### config.mk
export PLATFORM = ihp-sg13g2
export DESIGN_NAME = mt32_seed_init_flat
export DESIGN_NICKNAME = d
export VERILOG_FILES = /design/src/rtl/mt32_seed_init_pkg.sv /design/src/rtl/mt32_seed_init_if.sv /design/src/rtl/mt32_seed_init_mul.sv /design/src/rtl/mt32_seed_init.sv /design/src/flat_wrapper.sv
export SDC_FILE = /design/constraint.sdc
export NUM_CORES = 1
export LEC_CHECK = 0
export ABC_AREA = 1
export BUFFER_PORTS_ARGS = -buffer_cell sg13g2_buf_4
export CAP_MARGIN = 10
export CELL_PAD_IN_SITES_DETAIL_PLACEMENT = 0
export CELL_PAD_IN_SITES_GLOBAL_PLACEMENT = 2
export CORE_MARGIN = 18
export CORE_UTILIZATION = 34
export CTS_BUF_LIST = sg13g2_buf_8
export DETAILED_ROUTE_END_ITERATION = 6
export GPL_ROUTABILITY_DRIVEN = 0
export PLACE_DENSITY = 0.79
export RECOVER_POWER = 100
export SLEW_MARGIN = 15
export SYNTH_ARGS = -nofsm -noshare
export SYNTH_HDL_FRONTEND = slang
export SYNTH_SLANG_ARGS = --single-unit
### constraint.sdc
create_clock -name clk -period 5.7 [get_ports clk]
set_input_delay 1.14 -clock clk [delete_from_list [all_inputs] [get_ports clk]]
set_output_delay 1.14 -clock clk [all_outputs]
set_load 0.03 [all_outputs]
### src/rtl/mt32_seed_init_pkg.sv
// ---------------------------------------------------------------------------
// mt32_seed_init_pkg
// Shared constants for the MT19937 state-RAM seeder: state count, address
// width, the initialisation multiplier and the FSM state encoding. Also holds
// the small fold helper used by the seeding recurrence.
// ---------------------------------------------------------------------------
package mt32_seed_init_pkg;

   localparam int          MT32_N         = 624;
   localparam int          MT32_ADDR_W    = 10;
   localparam logic [31:0] MT32_INIT_MULT = 32'd1812433253;

   // FSM state encoding, kept as plain constants so older blocks that
   // compare against raw codes keep working
   typedef logic [1:0] mt32_state_t;
   localparam mt32_state_t ST_IDLE  = 2'd0;
   localparam mt32_state_t ST_WRITE = 2'd1;
   localparam mt32_state_t ST_FIN   = 2'd2;

   // prev ^ (prev >> 30): the pre-multiply fold of the seeding recurrence
   function automatic logic [31:0] mt32_fold(input logic [31:0] prev);
      return prev ^ {30'b0, prev[31:30]};
   endfunction

endpackage

### src/rtl/mt32_seed_init_if.sv
// ---------------------------------------------------------------------------
// mt32_seed_init_if
// Request and state-RAM write bundle of mt32_seed_init.
//   start, seed             : request side (driven by the master)
//   busy, done, gen_init    : status (driven by the seeder)
//   waddr, wen, wdata       : state RAM write port (driven by the seeder)
// Modports: master = requester / observer, slave = the seeder itself.
// ---------------------------------------------------------------------------
interface mt32_seed_init_if
   import mt32_seed_init_pkg::*;
   #(parameter int ADDR_W = MT32_ADDR_W) ();

   logic              start;
   logic [31:0]       seed;
   logic              busy;
   logic              done;
   logic              gen_init;
   logic [ADDR_W-1:0] waddr;
   logic              wen;
   logic [31:0]       wdata;

   modport master (
      output start, seed,
      input  busy, done, gen_init, waddr, wen, wdata
   );

   modport slave (
      input  start, seed,
      output busy, done, gen_init, waddr, wen, wdata
   );

endinterface

### src/rtl/mt32_seed_init_mul.sv
// ---------------------------------------------------------------------------
// mt32_init_mul
// Computes low32(a * MT32_INIT_MULT) for the seeding recurrence.
// Ports:
//   clk, reset  : only present with MT32_SEED_INIT_MULPIPE_EN
//   in_valid    : operand a is valid this cycle
//   a           : 32-bit operand
//   out_valid   : product is valid
//   product     : low 32 bits of a * MT32_INIT_MULT
// Configuration macro MT32_SEED_INIT_MULPIPE_EN: when defined the product and
// its valid strobe are registered (one cycle latency); otherwise the module
// is purely combinational and out_valid follows in_valid.
// ---------------------------------------------------------------------------
module mt32_init_mul
   import mt32_seed_init_pkg::*;
(
`ifdef MT32_SEED_INIT_MULPIPE_EN
   input  logic        clk,
   input  logic        reset,
`endif
   input  logic        in_valid,
   input  logic [31:0] a,
   output logic        out_valid,
   output logic [31:0] product
);

   logic [31:0] product_comb;

   // Truncating multiply: the 32-bit context keeps only the low word,
   // which is exactly the modulo-2^32 arithmetic the recurrence needs
   always_comb begin
      product_comb = a * MT32_INIT_MULT;
   end

`ifdef MT32_SEED_INIT_MULPIPE_EN
   // Register after the multiplier to break the long multiply path;
   // the valid strobe travels with the data
   always_ff @(posedge clk or posedge reset) begin
      if (reset) begin
         out_valid <= 1'b0;
         product   <= 32'd0;
      end else begin
         out_valid <= in_valid;
         product   <= product_comb;
      end
   end
`else
   assign out_valid = in_valid;
   assign product   = product_comb;
`endif

endmodule

### src/rtl/mt32_seed_init.sv
// ---------------------------------------------------------------------------
// mt32_seed_init
// Seeds the 624-word MT19937 state RAM ahead of mt32_gen:
//   mt[0] = seed, mt[i] = 1812433253*(mt[i-1]^(mt[i-1]>>30)) + i,
// then pulses gen_init (together with done) to start the generator. The
// write port is muxed with the generator's write port; select = busy.
// Ports:
//   clk    : clock
//   reset  : asynchronous, active-high reset
//   bus    : mt32_seed_init_if.slave (start/seed in; busy/done/gen_init and
//            the waddr/wen/wdata RAM write port out, all registered)
// Parameters: N_WORDS (words written), ADDR_W (RAM address width).
// Configuration macro MT32_SEED_INIT_MULPIPE_EN: registers the multiplier
// output, so each word takes two cycles (wen every other cycle). Written
// values are identical either way.
// ---------------------------------------------------------------------------
module mt32_seed_init
   import mt32_seed_init_pkg::*;
   #(parameter int N_WORDS = MT32_N,
     parameter int ADDR_W  = MT32_ADDR_W)
(
   input  logic             clk,
   input  logic             reset,
   mt32_seed_init_if.slave  bus
);

   localparam logic [ADDR_W-1:0] LAST_ADDR = ADDR_W'(N_WORDS - 1);

   mt32_state_t       state;
   logic              busy_q;
   logic              done_q;
   logic              gen_init_q;
   logic              wen_q;
   logic [ADDR_W-1:0] waddr_q;
   logic [31:0]       wdata_q;

   logic              mul_in_valid;
   logic              mul_out_valid;
   logic [31:0]       mul_a;
   logic [31:0]       mul_product;
   logic [ADDR_W-1:0] next_addr;
   logic [31:0]       next_index;

   // The recurrence always works from the word just written, so wdata_q
   // doubles as the seed latch and as "prev". A multiply is launched on
   // every cycle a word is being written.
   always_comb begin
      mul_in_valid = (state == ST_WRITE) && wen_q;
      mul_a        = mt32_fold(wdata_q);
      next_addr    = waddr_q + ADDR_W'(1);
      next_index   = 32'(next_addr);
   end

   mt32_init_mul u_mul (
`ifdef MT32_SEED_INIT_MULPIPE_EN
      .clk       (clk),
      .reset     (reset),
`endif
      .in_valid  (mul_in_valid),
      .a         (mul_a),
      .out_valid (mul_out_valid),
      .product   (mul_product)
   );

   // Main FSM. IDLE accepts start and writes the seed on the next cycle.
   // WRITE emits one word each time a product comes back; the last word
   // (address N_WORDS-1) being on the bus moves to FIN, which raises done
   // and gen_init for a single cycle. A start outside IDLE is simply not
   // looked at. The address counter never goes past LAST_ADDR because the
   // exit condition is checked before the increment.
   always_ff @(posedge clk or posedge reset) begin
      if (reset) begin
         state      <= ST_IDLE;
         busy_q     <= 1'b0;
         done_q     <= 1'b0;
         gen_init_q <= 1'b0;
         wen_q      <= 1'b0;
         waddr_q    <= '0;
         wdata_q    <= 32'd0;
      end else begin
         case (state)
            ST_IDLE: begin
               done_q     <= 1'b0;
               gen_init_q <= 1'b0;
               if (bus.start) begin
                  state   <= ST_WRITE;
                  busy_q  <= 1'b1;
                  wen_q   <= 1'b1;
                  waddr_q <= '0;
                  wdata_q <= bus.seed;
               end
            end
            ST_WRITE: begin
               if (wen_q && (waddr_q == LAST_ADDR)) begin
                  state      <= ST_FIN;
                  wen_q      <= 1'b0;
                  busy_q     <= 1'b0;
                  done_q     <= 1'b1;
                  gen_init_q <= 1'b1;
               end else if (mul_out_valid) begin
                  wen_q   <= 1'b1;
                  waddr_q <= next_addr;
                  wdata_q <= mul_product + next_index;
               end else begin
                  wen_q <= 1'b0;
               end
            end
            ST_FIN: begin
               state      <= ST_IDLE;
               done_q     <= 1'b0;
               gen_init_q <= 1'b0;
            end
            default: begin
               state      <= ST_IDLE;
               busy_q     <= 1'b0;
               done_q     <= 1'b0;
               gen_init_q <= 1'b0;
               wen_q      <= 1'b0;
            end
         endcase
      end
   end

   assign bus.busy     = busy_q;
   assign bus.done     = done_q;
   assign bus.gen_init = gen_init_q;
   assign bus.wen      = wen_q;
   assign bus.waddr    = waddr_q;
   assign bus.wdata    = wdata_q;

endmodule

### src/flat_wrapper.sv
// flat-port wrapper written by rule: the top's interface ports become plain ports
module mt32_seed_init_flat import mt32_seed_init_pkg::*;
#(parameter int N_WORDS = MT32_N,
     parameter int ADDR_W  = MT32_ADDR_W)
  (clk, reset, bus_start, bus_seed, bus_busy, bus_done, bus_gen_init, bus_waddr, bus_wen, bus_wdata);
  mt32_seed_init_if #(.ADDR_W(ADDR_W)) bus_i ();
  input  logic clk;
  input  logic reset;
  input wire logic [$bits(bus_i.start)-1:0] bus_start;
  input wire logic [$bits(bus_i.seed)-1:0] bus_seed;
  output wire logic [$bits(bus_i.busy)-1:0] bus_busy;
  output wire logic [$bits(bus_i.done)-1:0] bus_done;
  output wire logic [$bits(bus_i.gen_init)-1:0] bus_gen_init;
  output wire logic [$bits(bus_i.waddr)-1:0] bus_waddr;
  output wire logic [$bits(bus_i.wen)-1:0] bus_wen;
  output wire logic [$bits(bus_i.wdata)-1:0] bus_wdata;
  assign bus_i.start = bus_start;
  assign bus_i.seed = bus_seed;
  assign bus_busy = bus_i.busy;
  assign bus_done = bus_i.done;
  assign bus_gen_init = bus_i.gen_init;
  assign bus_waddr = bus_i.waddr;
  assign bus_wen = bus_i.wen;
  assign bus_wdata = bus_i.wdata;
  mt32_seed_init #(.N_WORDS(N_WORDS), .ADDR_W(ADDR_W)) u_core (.clk(clk), .reset(reset), .bus(bus_i));
endmodule
==> results.md, run 1 <==
- Status: complete, no violations
- Iteration-0 DRC Markers: around 450
- N_taps: 0
- Mapped Area: around 19000 um^2
- Port buffer count: 80
- Total grt overflow: 0
- Max Fclk: 215 MHz
- Dominant synthesized flop cell: dfrbpq_1
- Setup Viol. Count Final: 0
- Setup slack, reg-to-reg: 1.05 ns
- Final hold vios: 0
- R2R Path End: u_core.bus.wdata[31]
- Final cell count without fillers: 1827
- Die area: approximately 75000 um^2
- Most used cell, CP: nand2_1
- Worst-margin pin slew: ~0.45 ns
- Hold Crit Endpoint: u_core.bus.busy
- Fraction of layout instances using a drive strength above 1: ~4%
- Worst Setup End Kind: register
- Mux cell area share after synthesis: 0%
- Fillers: around 3900
- Clock sink total: 47
- Area of the multi-input gates: around 15000 um^2
- Residual DRC: 0
- Initial antenna violation count: 0
- FF+latch area: between 2000 and 2500 um^2
- RSZ-0062 raised after global routing: false
- Post-layout util: between 30 and 40%
- Post-synthesis compound-gate area fraction: between 10% and 20%
- Die Y: 274 um
- Post-CTS Resized: 0
- Num CTS Buffers: 9
- Reg2reg start: u_core.bus.wdata[30]
- HP Class: reg -> reg
- First drt pass iteration count: 5
- Cell Count Post-Placement: between 1500 and 2000
- Floorplan Core Area: around 56000 um^2
- First-pass GRT wire length: between 70000 and 80000 um
- Final period util: 81.6%
- Commonest non-fill, non-tap cell in the layout: nand2_1
- Hold Startpoint: u_core.bus.busy
- CP Max Fanout: 7
- Width of the die: ~270 um
- Worst Path Buf+Inv: 6
- Final setup margin: roughly 1.0 ns
- Simple-gate share of the synthesized area: about a third
- Total Routing Usage GR: around 8%
- WS Path Type: reg -> reg
- Clock-pin slew on the worst setup and hold paths: around 0.04 ns
- Routed wire length: between 40000 and 50000 um
- Worst skew pair latency: about 0.19 ns
- Mapped Nets: around 1800
- Crit path largest cell delay: 0.34 ns
- Mapped Cells: 1753
- Rows: 62
- Antenna-violating nets left: 0
- Vias in the first global route: around 11000
- Post-layout min period: between 4 and 5 ns
- Post-synthesis register bit count: 47
- Root Driver: buf_8
- Post-DP HPWL: about 40000 um
- Worst slew margin: around 82%
- Avg Cell Area, Syn: 11.0 um^2
- Maxcap violations: 0
- Total negative setup slack: 0 ns
- Worst hold path stage count: 2
- CTS tree: built
- Via density: between 5 and 6
- Largest family of logic cells by synthesized area: XOR/XNOR gates
- DR WL/cell: 25.3 um
- H-tree depth: 3
- Reg2reg path depth: 41
- Crit-path slowest cell: xor2_1
- Clock tree buffer depth: 2
- Area added between synthesis and finish: 3.30%
- Startpoint types: register
- Nets: approximately 1900
- Yosys warning count: 1
- Post-CTS Hold Buffers: 0
- XOR/XNOR share of the synthesized area: about a third
- Starting Density: between 30% and 40%
- Setup skew after layout: between 0.007 and 0.008 ns
- Sequential-to-total area share from yosys stat: 12.0%
- Distinct cells, synth: 29
- Vias after detailed routing: around 10000
- Most frequent cells in the layout: nand2_1 (298), xnor2_1 (227), xor2_1 (211)
- CP arrival: about 4.7 ns
- Required @ worst endpoint: 5.78 ns
- Largest net degree at the start of global routing: 9
- Final Max Tran Viols: 0
- Setup Fix Bufs, Post-CTS: 0
- Cell family with most CP delay: simple AND/OR/NAND/NOR gates
- Antenna cells: 0
- Max-fanout violation count: 0
- Ports: slightly above 80
- Placement Setup Slack: 1.29 ns
-- worst min-delay path, cell delays in order, from the launching register on --
cell      delay, ns
dfrbpq_1       0.18
inv_1          0.03
a22oi_1        0.05
-- per-stage QoR --
stage,hold slack [ns],cell area [um^2]
6_report,0.300,19900
5_1_grt,0.324,19900
4_1_cts,0.307,20300
3_5_place_dp,0.297,20100
3_3_place_gp,0.302,20100
2_1_floorplan,0.277,19200
-- cells in the mapped netlist, drive strengths merged, types with 20 or more instances --
master	instances	share of area, %
o21ai	104	4.9
dfrbpq	47	12
inv	154	4.4
nor2b	74	3.5
xnor2	227	17
a21o	42	2.8
nor2	132	5.1
nand2b	68	3.3
xor2	211	16
nor3	20	0.98
nand3	86	4.1
a21oi	129	6.1
nand2	315	12
buf	82	4.3
and2	44	2.1
-- registers in the layout (all words and copies together), names as in the netlist --
name and count:
u_core.bus.waddr 10, u_core.bus.wen 1, u_core.bus.done 1, u_core.bus.wdata 32, u_core.state 2, u_core.bus.busy 1
-- cell families (layout without fill, tap and decap cells) --
| group | Yosys count | in the layout |
|---|---|---|
| xor gates and xnor gates | 438 | 438 |
| DFF | 47 | 47 |
| AOI/OAI and AO/OA | 281 | 281 |
| and+or+nand+nor | 751 | 751 |
| buffers and inverters | 236 | 310 |
-- routing by layer --
metal / track usage [%] / vias to the layer above / wire length (um)
Metal3: 13.9 / 130 / 21800
Metal2: 18.7 / 4685 / 23600
Metal5: 0 / - / 8
Metal4: 0 / 2 / 867
Metal1: - / 5670 / -
-- how the worst max path moves through the flow --
stage,from,endpoint,cells past startpoint
6_report,u_core.bus.wdata[30],u_core.bus.wdata[31],41
3_3_place_gp,u_core.bus.waddr[0],u_core.bus.wdata[31],40
2_1_floorplan,u_core.bus.waddr[0],u_core.bus.wdata[31],45
5_1_grt,u_core.bus.wdata[30],u_core.bus.wdata[31],41
3_5_place_dp,u_core.bus.waddr[0],u_core.bus.wdata[31],40
4_1_cts,u_core.bus.waddr[0],u_core.bus.wdata[31],40
-- layout make-up --
cell class,count,share of cell area (%)
multi-input combinational,1470,76.5
sequential,47,11.6
timing repair buffer,146,6.57
inverter,154,4.29
clock buffer,9,1.07
clock inverter,1,0.0274
Power of run 1 is left out: the tool's default activity adds up to more than one toggle a clock period on the data nets, which glitch-free logic cannot reach.
==> run 2, diff against run 1 <==
--- a/config.mk
+++ b/config.mk
@@ -5,7 +5,7 @@
 export SDC_FILE = /design/constraint.sdc
 export NUM_CORES = 1
 export LEC_CHECK = 0
-export ABC_AREA = 1
+export ABC_AREA = 0
 export BUFFER_PORTS_ARGS = -buffer_cell sg13g2_buf_4
 export CAP_MARGIN = 10
 export CELL_PAD_IN_SITES_DETAIL_PLACEMENT = 0
@@ -15,7 +15,7 @@
 export CTS_BUF_LIST = sg13g2_buf_8
 export DETAILED_ROUTE_END_ITERATION = 6
 export GPL_ROUTABILITY_DRIVEN = 0
-export PLACE_DENSITY = 0.79
+export PLACE_DENSITY = 0.78
 export RECOVER_POWER = 100
 export SLEW_MARGIN = 15
 export SYNTH_ARGS = -nofsm -noshare
==> constraint.sdc (replaced) <==
create_clock -name clk -period 4.6 [get_ports clk]
set_input_delay 0.92 -clock clk [delete_from_list [all_inputs] [get_ports clk]]
set_output_delay 0.92 -clock clk [all_outputs]
set_load 0.03 [all_outputs]
==> results.md, run 2 <==
- Status: complete, no violations
- N_taps: 0 (unchanged)
- Via density: 6.25 (+8.9%)
- Residual DRC: 0 (unchanged)
- Post-synthesis register bit count: 47 (unchanged)
- Finished layout cell area: 26300 um^2 (+32%)
- Vias in the first global route: 14700 (+39%)
- Area added between synthesis and finish: 6.70%
- Sequential-to-total area share from yosys stat: 9.35% (-2.6 points)
- Most common cell in the synthesized netlist: xnor2_1
- Die Y: 305 um (+11%)
- CP arrival: 4.30 ns (-0.43 ns)
- Distinct cells, synth: 34 (+17%)
- Most frequent cells in the layout: xnor2_1 (350), buf_1 (285), nand2_1 (260)
- Maxcap violations: 0 (unchanged)
- Antenna cells: 0 (unchanged)
- DR WL/cell: 27.4 um (+8.5%)
- Cell Count Post-Placement: 2345 (+29%)
- Width of the die: 305 um (+11%)
- Worst-margin pin slew: 0.700 ns (+0.250 ns)
- Clock tree buffer depth: 2 (unchanged)
- Avg Cell Area, Syn: 11.0 um^2 (+0.14%)
- Clock sink total: 47 (unchanged)
- Antenna-violating nets left: 0 (unchanged)
- Routed wire length: 65800 um (+42%)
- Die area: 93100 um^2 (+24%)
- Largest cells by area after synthesis: xnor2_1 (21%), o21ai_1 (9.4%), dfrbpq_1 (9.4%)
- Largest net degree at the start of global routing: 9 (unchanged)
- First drt pass iteration count: 5 (unchanged)
- Max-fanout violation count: 0 (unchanged)
- Worst skew pair latency: 0.19 ns (about the same)
- Iteration-0 DRC Markers: 942 (+110%)
- Mapped Area: 24600 um^2 (+28%)
- Root Driver: buf_8
- Rows: 70 (+13%)
- Floorplan Core Area: 71100 um^2 (+28%)
- Port buffer count: 80 (unchanged)
- Post-synth top area share: 20.6% (+3.5 points)
- Crit-path slowest cell: dfrbpq_2
- Clock-pin slew on the worst setup and hold paths: 0.04 ns (about the same)
- Starting Density: 34.6% (+0.049 points)
- Post-layout util: 36.9% (+1.2 points)
- Max reg flops: 32 (unchanged)
- Total Routing Usage GR: 8.97% (+0.94 points)
- Total grt overflow: 0 (unchanged)
- Worst slew margin: 72.1% (-10 points)
- Ports: 81 (unchanged)
- DP Area: 25900 um^2 (+29%)
- CTS tree: built
- Setup skew after layout: 0.00751 ns (+0.000263 ns)
- Initial antenna violation count: 0 (unchanged)
- First-pass GRT wire length: 99300 um (+41%)
- Yosys warning count: 1 (unchanged)
- Post-DP HPWL: 55700 um (+39%)
- Dominant synthesized flop cell: dfrbpq_1
- Mapped Nets: 2274 (+27%)
- Crit path largest cell delay: 0.23 ns (-0.11 ns)
- Startpoint types: register
- Post-layout min period: 4.24 ns (-0.410 ns)
- WS Path Type: reg -> reg
- Final cell count without fillers: 2398 (+31%)
- Commonest non-fill, non-tap cell in the layout: xnor2_1
- Nets: 2434 (+31%)
- Worst Setup End Kind: register
- Leading area contributor after synthesis: xnor2_1
- CP Max Fanout: 8 (+1)
- Vias after detailed routing: 15000 (+43%)
- Max Fclk: 236 MHz (+9.7%)
- HP Class: reg -> reg
- Final hold slack: 0.304 ns (+0.00415 ns)
- Mapped Cells: 2239 (+28%)
- Required @ worst endpoint: 4.66 ns (-1.12 ns)
- Final hold vios: 0 (unchanged)
- Post-synth top cells: xnor2_1 (350), nand2_1 (261), o21ai_1 (256), a21oi_1 (169), nor2_1 (169)
- Setup Viol. Count Final: 0 (unchanged)
- Num CTS Buffers: 9 (unchanged)
- Final Max Tran Viols: 0 (unchanged)
- H-tree depth: 3 (unchanged)
- Final period util: 92.2% (+11 points)
- Fraction of layout instances using a drive strength above 1: 5.38% (+1.3 points)
==> run 2: cell count changes after synthesis, moves of 32 or more <==
cell	previous run	this run
a21oi_1	128	169
a221oi_1	0	38
buf_1	46	163
buf_2	18	59
inv_1	147	56
nor2_1	124	169
o21ai_1	104	256
or2_1	6	38
xnor2_1	227	350
xor2_1	211	129
==> run 2: routing by layer <==
metal	track usage (%)	routed length [um]	vias to the layer above
Metal5	0	9	-
Metal4	0.110	1790	4
Metal3	14.7	29400	302
Metal2	21.8	34600	6944
Metal1	-	-	7736
==> run 2: timing repair <==
item                                    in CTS  in global routing
gates resized for setup                      0                 31
endpoints found under the hold margin        0                  0
setup buffers                                0                 43
endpoints found under the setup margin       0                  6
hold buffers                                 0                  0
==> run 2: worst paths after layout <==
path / from / to / slack [ns] / cells after the start
max reg2reg: u_core.bus.wdata[3] / u_core.bus.wdata[30] / 0.36 / 28
min: u_core.bus.done / u_core.bus.done / 0.30 / 2
min in group asynchronous: reset / u_core.bus.wen / 1.24 / 2
max: u_core.bus.wdata[3] / u_core.bus.wdata[30] / 0.36 / 28
max in group asynchronous: reset / u_core.bus.wdata[9] / 2.49 / 5
min reg2reg: u_core.bus.done / u_core.bus.done / 0.30 / 2
==> run 2: critical path, delay by kind of cell, from the launching register on <==
kind | cells | cell delay, ns
flops | 1 | 0.23
compound gates | 10 | 1.18
xor+xnor | 5 | 0.76
simple gates | 3 | 0.39
mux | 3 | 0.45
buf+inv | 7 | 1.12
==> run 2: through the flow <==
| stage | setup TNS (ns) | worst slack (ns) |
|---|---|---|
| global route | -0.00695 | -0.00695 |
| finish | 0 | 0.357 |
| detailed placement | 0 | 0.113 |
| CTS | 0 | 0.0826 |
| global placement | 0 | 0.182 |
| floorplan | 0 | 0.690 |
==> run 2: layout make-up <==
cell class	count	area [um^2]
timing repair buffer	387	3390
sequential	47	2320
fill	4908	44900
clock inverter	1	5.44
clock buffer	9	212
multi-input combinational	1898	20000
inverter	56	307
==> run 2: logic make-up after synthesis <==
group / synth area share (%)
flip-flops: 9.35
AND/OR/NAND/NOR: 29.0
multiplexers: 2.14
AO/OA/AOI/OAI: 21.9
buffers and inverters: 9.36
XOR/XNOR: 28.2
Power of run 2 is left out for the same reason.
==> run 3, diff against run 2 <==
--- a/config.mk
+++ b/config.mk
@@ -8,16 +8,15 @@
 export ABC_AREA = 0
 export BUFFER_PORTS_ARGS = -buffer_cell sg13g2_buf_4
 export CAP_MARGIN = 10
-export CELL_PAD_IN_SITES_DETAIL_PLACEMENT = 0
-export CELL_PAD_IN_SITES_GLOBAL_PLACEMENT = 2
 export CORE_MARGIN = 18
 export CORE_UTILIZATION = 34
 export CTS_BUF_LIST = sg13g2_buf_8
 export DETAILED_ROUTE_END_ITERATION = 6
 export GPL_ROUTABILITY_DRIVEN = 0
-export PLACE_DENSITY = 0.78
+export PLACE_DENSITY = 0.52
 export RECOVER_POWER = 100
 export SLEW_MARGIN = 15
 export SYNTH_ARGS = -nofsm -noshare
 export SYNTH_HDL_FRONTEND = slang
+export SYNTH_HIERARCHICAL = 1
 export SYNTH_SLANG_ARGS = --single-unit
==> results.md, run 3 <==
- Status: complete, no violations
- DR WL/cell: 28.8 um (+4.8%)
- Clock sink total: 47 (unchanged)
- First drt pass iteration count: 5 (unchanged)
- Port buffer count: 80 (unchanged)
- Setup slack, reg-to-reg: 0.27 ns (-0.09 ns)
- Crit path largest cell delay: 0.23 ns (about the same)
- Setup Viol. Count Final: 0 (unchanged)
- Maxcap violations: 0 (unchanged)
- Vias after detailed routing: 16400 (+9.8%)
- Post-synth top area share: 19.3% (-1.3 points)
- Yosys warning count: 5 (+4)
- CP arrival: 4.39 ns (+0.09 ns)
- Ports: 81 (unchanged)
- Avg Cell Area, Syn: 11.3 um^2 (+2.6%)
- Most frequent cells in the layout: xnor2_1 (351), buf_1 (341), o21ai_1 (250)
- Worst Setup End Kind: register
- Largest net degree at the start of global routing: 9 (unchanged)
- Width of the die: 314 um (+3.0%)
- Residual DRC: 0 (unchanged)
- Max reg flops: 32 (unchanged)
- Placement Setup Slack: -0.0460 ns (-0.159 ns)
- Root Driver: buf_8
- Largest cells by area after synthesis: xnor2_1 (19%), dfrbpq_1 (8.7%), o21ai_1 (8.6%)
- Via density: 6.49 (+3.8%)
- Iteration-0 DRC Markers: 1124 (+19%)
- Sequential-to-total area share from yosys stat: 8.74% (-0.61 points)
- Max Fclk: 231 MHz (-2.0%)
- Num CTS Buffers: 9 (unchanged)
- Die Y: 314 um (+3.0%)
- Final hold vios: 0 (unchanged)
- WS Path Type: reg -> reg
- Total grt overflow: 0 (unchanged)
- Final setup margin: 0.270 ns (-0.0876 ns)
- Rows: 73 (+4.3%)
- Fillers: 5226 (+6.5%)
- Commonest non-fill, non-tap cell in the layout: xnor2_1
- Mapped Area: 26300 um^2 (+7.0%)
- Required @ worst endpoint: 4.66 ns (about the same)
- CTS tree: built
- Final Max Tran Viols: 0 (unchanged)
- Worst skew pair latency: 0.19 ns (about the same)
- CP Max Fanout: 8 (unchanged)
- Vias in the first global route: 15600 (+6.0%)
- Leading area contributor after synthesis: xnor2_1
- Dominant synthesized flop cell: dfrbpq_1
- Setup skew after layout: 0.0128 ns (+0.00529 ns)
- Routed wire length: 72900 um (+11%)
- Initial antenna violation count: 0 (unchanged)
- HP Class: reg -> reg
- Post-synthesis register bit count: 47 (unchanged)
- Worst-margin pin slew: 0.560 ns (-0.140 ns)
- Final period util: 94.1% (+1.9 points)
- Die area: 98800 um^2 (+6.1%)
- Post-CTS Hold Buffers: 0 (unchanged)
- H-tree depth: 3 (unchanged)
- Startpoint types: register
- Most used cell, CP: a221oi_1
- Distinct cells, synth: 40 (+18%)
- RSZ-0062 raised after global routing: true
- Post-synth top cells: xnor2_1 (351), o21ai_1 (250), nand2_1 (217), buf_1 (177), a21oi_1 (173)
- N_taps: 0 (unchanged)
- Antenna-violating nets left: 0 (unchanged)
- Floorplan Core Area: 76700 um^2 (+7.8%)
- Starting Density: 34.3% (-0.27 points)
- Nets: 2571 (+5.6%)
- Total Routing Usage GR: 9.30% (+0.32 points)
- Clock-pin slew on the worst setup and hold paths: 0.03 ns (about the same)
- Max-fanout violation count: 0 (unchanged)
- Worst slew margin: 77.7% (+5.6 points)
- Antenna cells: 0 (unchanged)
- Most common cell in the synthesized netlist: xnor2_1
- Mapped Cells: 2334 (+4.2%)
- Fraction of layout instances using a drive strength above 1: 7.61% (+2.2 points)
- First-pass GRT wire length: 108000 um (+9.2%)
- Post-DP HPWL: 61500 um (+10%)
- Clock tree buffer depth: 2 (unchanged)
- Area added between synthesis and finish: 6.49%
- Crit-path slowest cell: xnor2_1
- Mapped Nets: 2369 (+4.2%)
- Post-layout min period: 4.33 ns (+0.0876 ns)
-- run 3: cell count changes after synthesis, moves of 14 or more --
cell / delta
a22oi_1: +16
nand2_1: -44
buf_8: +21
nand3_1: +14
and4_1: +15
xor2_1: -14
buf_1: +14
buf_2: -15
buf_4: +14
a21o_1: +32
-- run 3: cell type report --
| type | instances | area (um^2) | area share [%] |
|---|---|---|---|
| Clock inverter | 1 | 5.44 | 0.0194 |
| Sequential cell | 47 | 2320 | 8.26 |
| Multi-Input combinational cell | 1948 | 21100 | 75.4 |
| Clock buffer | 9 | 212 | 0.757 |
| Inverter | 67 | 370 | 1.32 |
| Timing Repair Buffer | 463 | 3990 | 14.2 |
-- run 3: routing by layer --
layer	GRT usage [%]	wire length, um	vias to the layer above
Metal1	-	-	8254
Metal5	0	7	-
Metal3	15.4	33000	525
Metal4	0.292	3420	4
Metal2	22.1	36500	7665
-- run 3: final timing paths --
kind | from | endpoint | cells after the start
min in group asynchronous | reset | u_core/bus.wdata[31] | 2
worst min register to register | u_core/bus.gen_init | u_core/bus.gen_init | 2
max in group asynchronous | reset | u_core/bus.wdata[3] | 5
worst max register to register | u_core/bus.wdata[31] | u_core/bus.wdata[31] | 31
worst max-delay path | u_core/bus.wdata[31] | u_core/bus.wdata[31] | 31
worst min-delay path | u_core/bus.gen_init | u_core/bus.gen_init | 2
-- run 3: logic make-up (layout without fill, tap and decap cells) --
logic type	count (synthesis)	count (layout)	synth area share [%]
and+or+nand+nor	840	840	28.2
AOI/OAI and AO/OA	607	607	23.5
xor gates and xnor gates	466	466	25.7
buffers and inverters	339	540	11.5
DFF	47	47	8.74
muxes	35	35	2.42
-- run 3: worst max-delay path, delay by kind of cell (launching register included) --
family | cells | cell delay, ns
buffers and inverters | 7 | 0.75
AOI/OAI and AO/OA | 9 | 1.28
DFF | 1 | 0.21
muxes | 1 | 0.13
xor gates and xnor gates | 3 | 0.56
and+or+nand+nor | 11 | 1.26
-- run 3: repair_timing --
action                                  in CTS  in global routing
gates resized for setup                      0                 68
setup buffers                                4                 86
cloned                                       0                  0
endpoints found under the setup margin       5                 10
pin swaps                                    4                 86
-- run 3: metrics by stage --
stage               area (um^2)  setup TNS, ns  util, %  cells  hold slack, ns
floorplan                 26300              0        -   2334           0.269
global placement          27100        -0.0118     35.4   2435           0.300
detailed placement        27100        -0.0667     35.4   2435           0.309
CTS                       27400              0     35.7   2449           0.319
global route              28000         -0.388     36.6   2535           0.334
finish                    28000              0     36.6   2535           0.304
Power of run 3 is left out for the same reason.
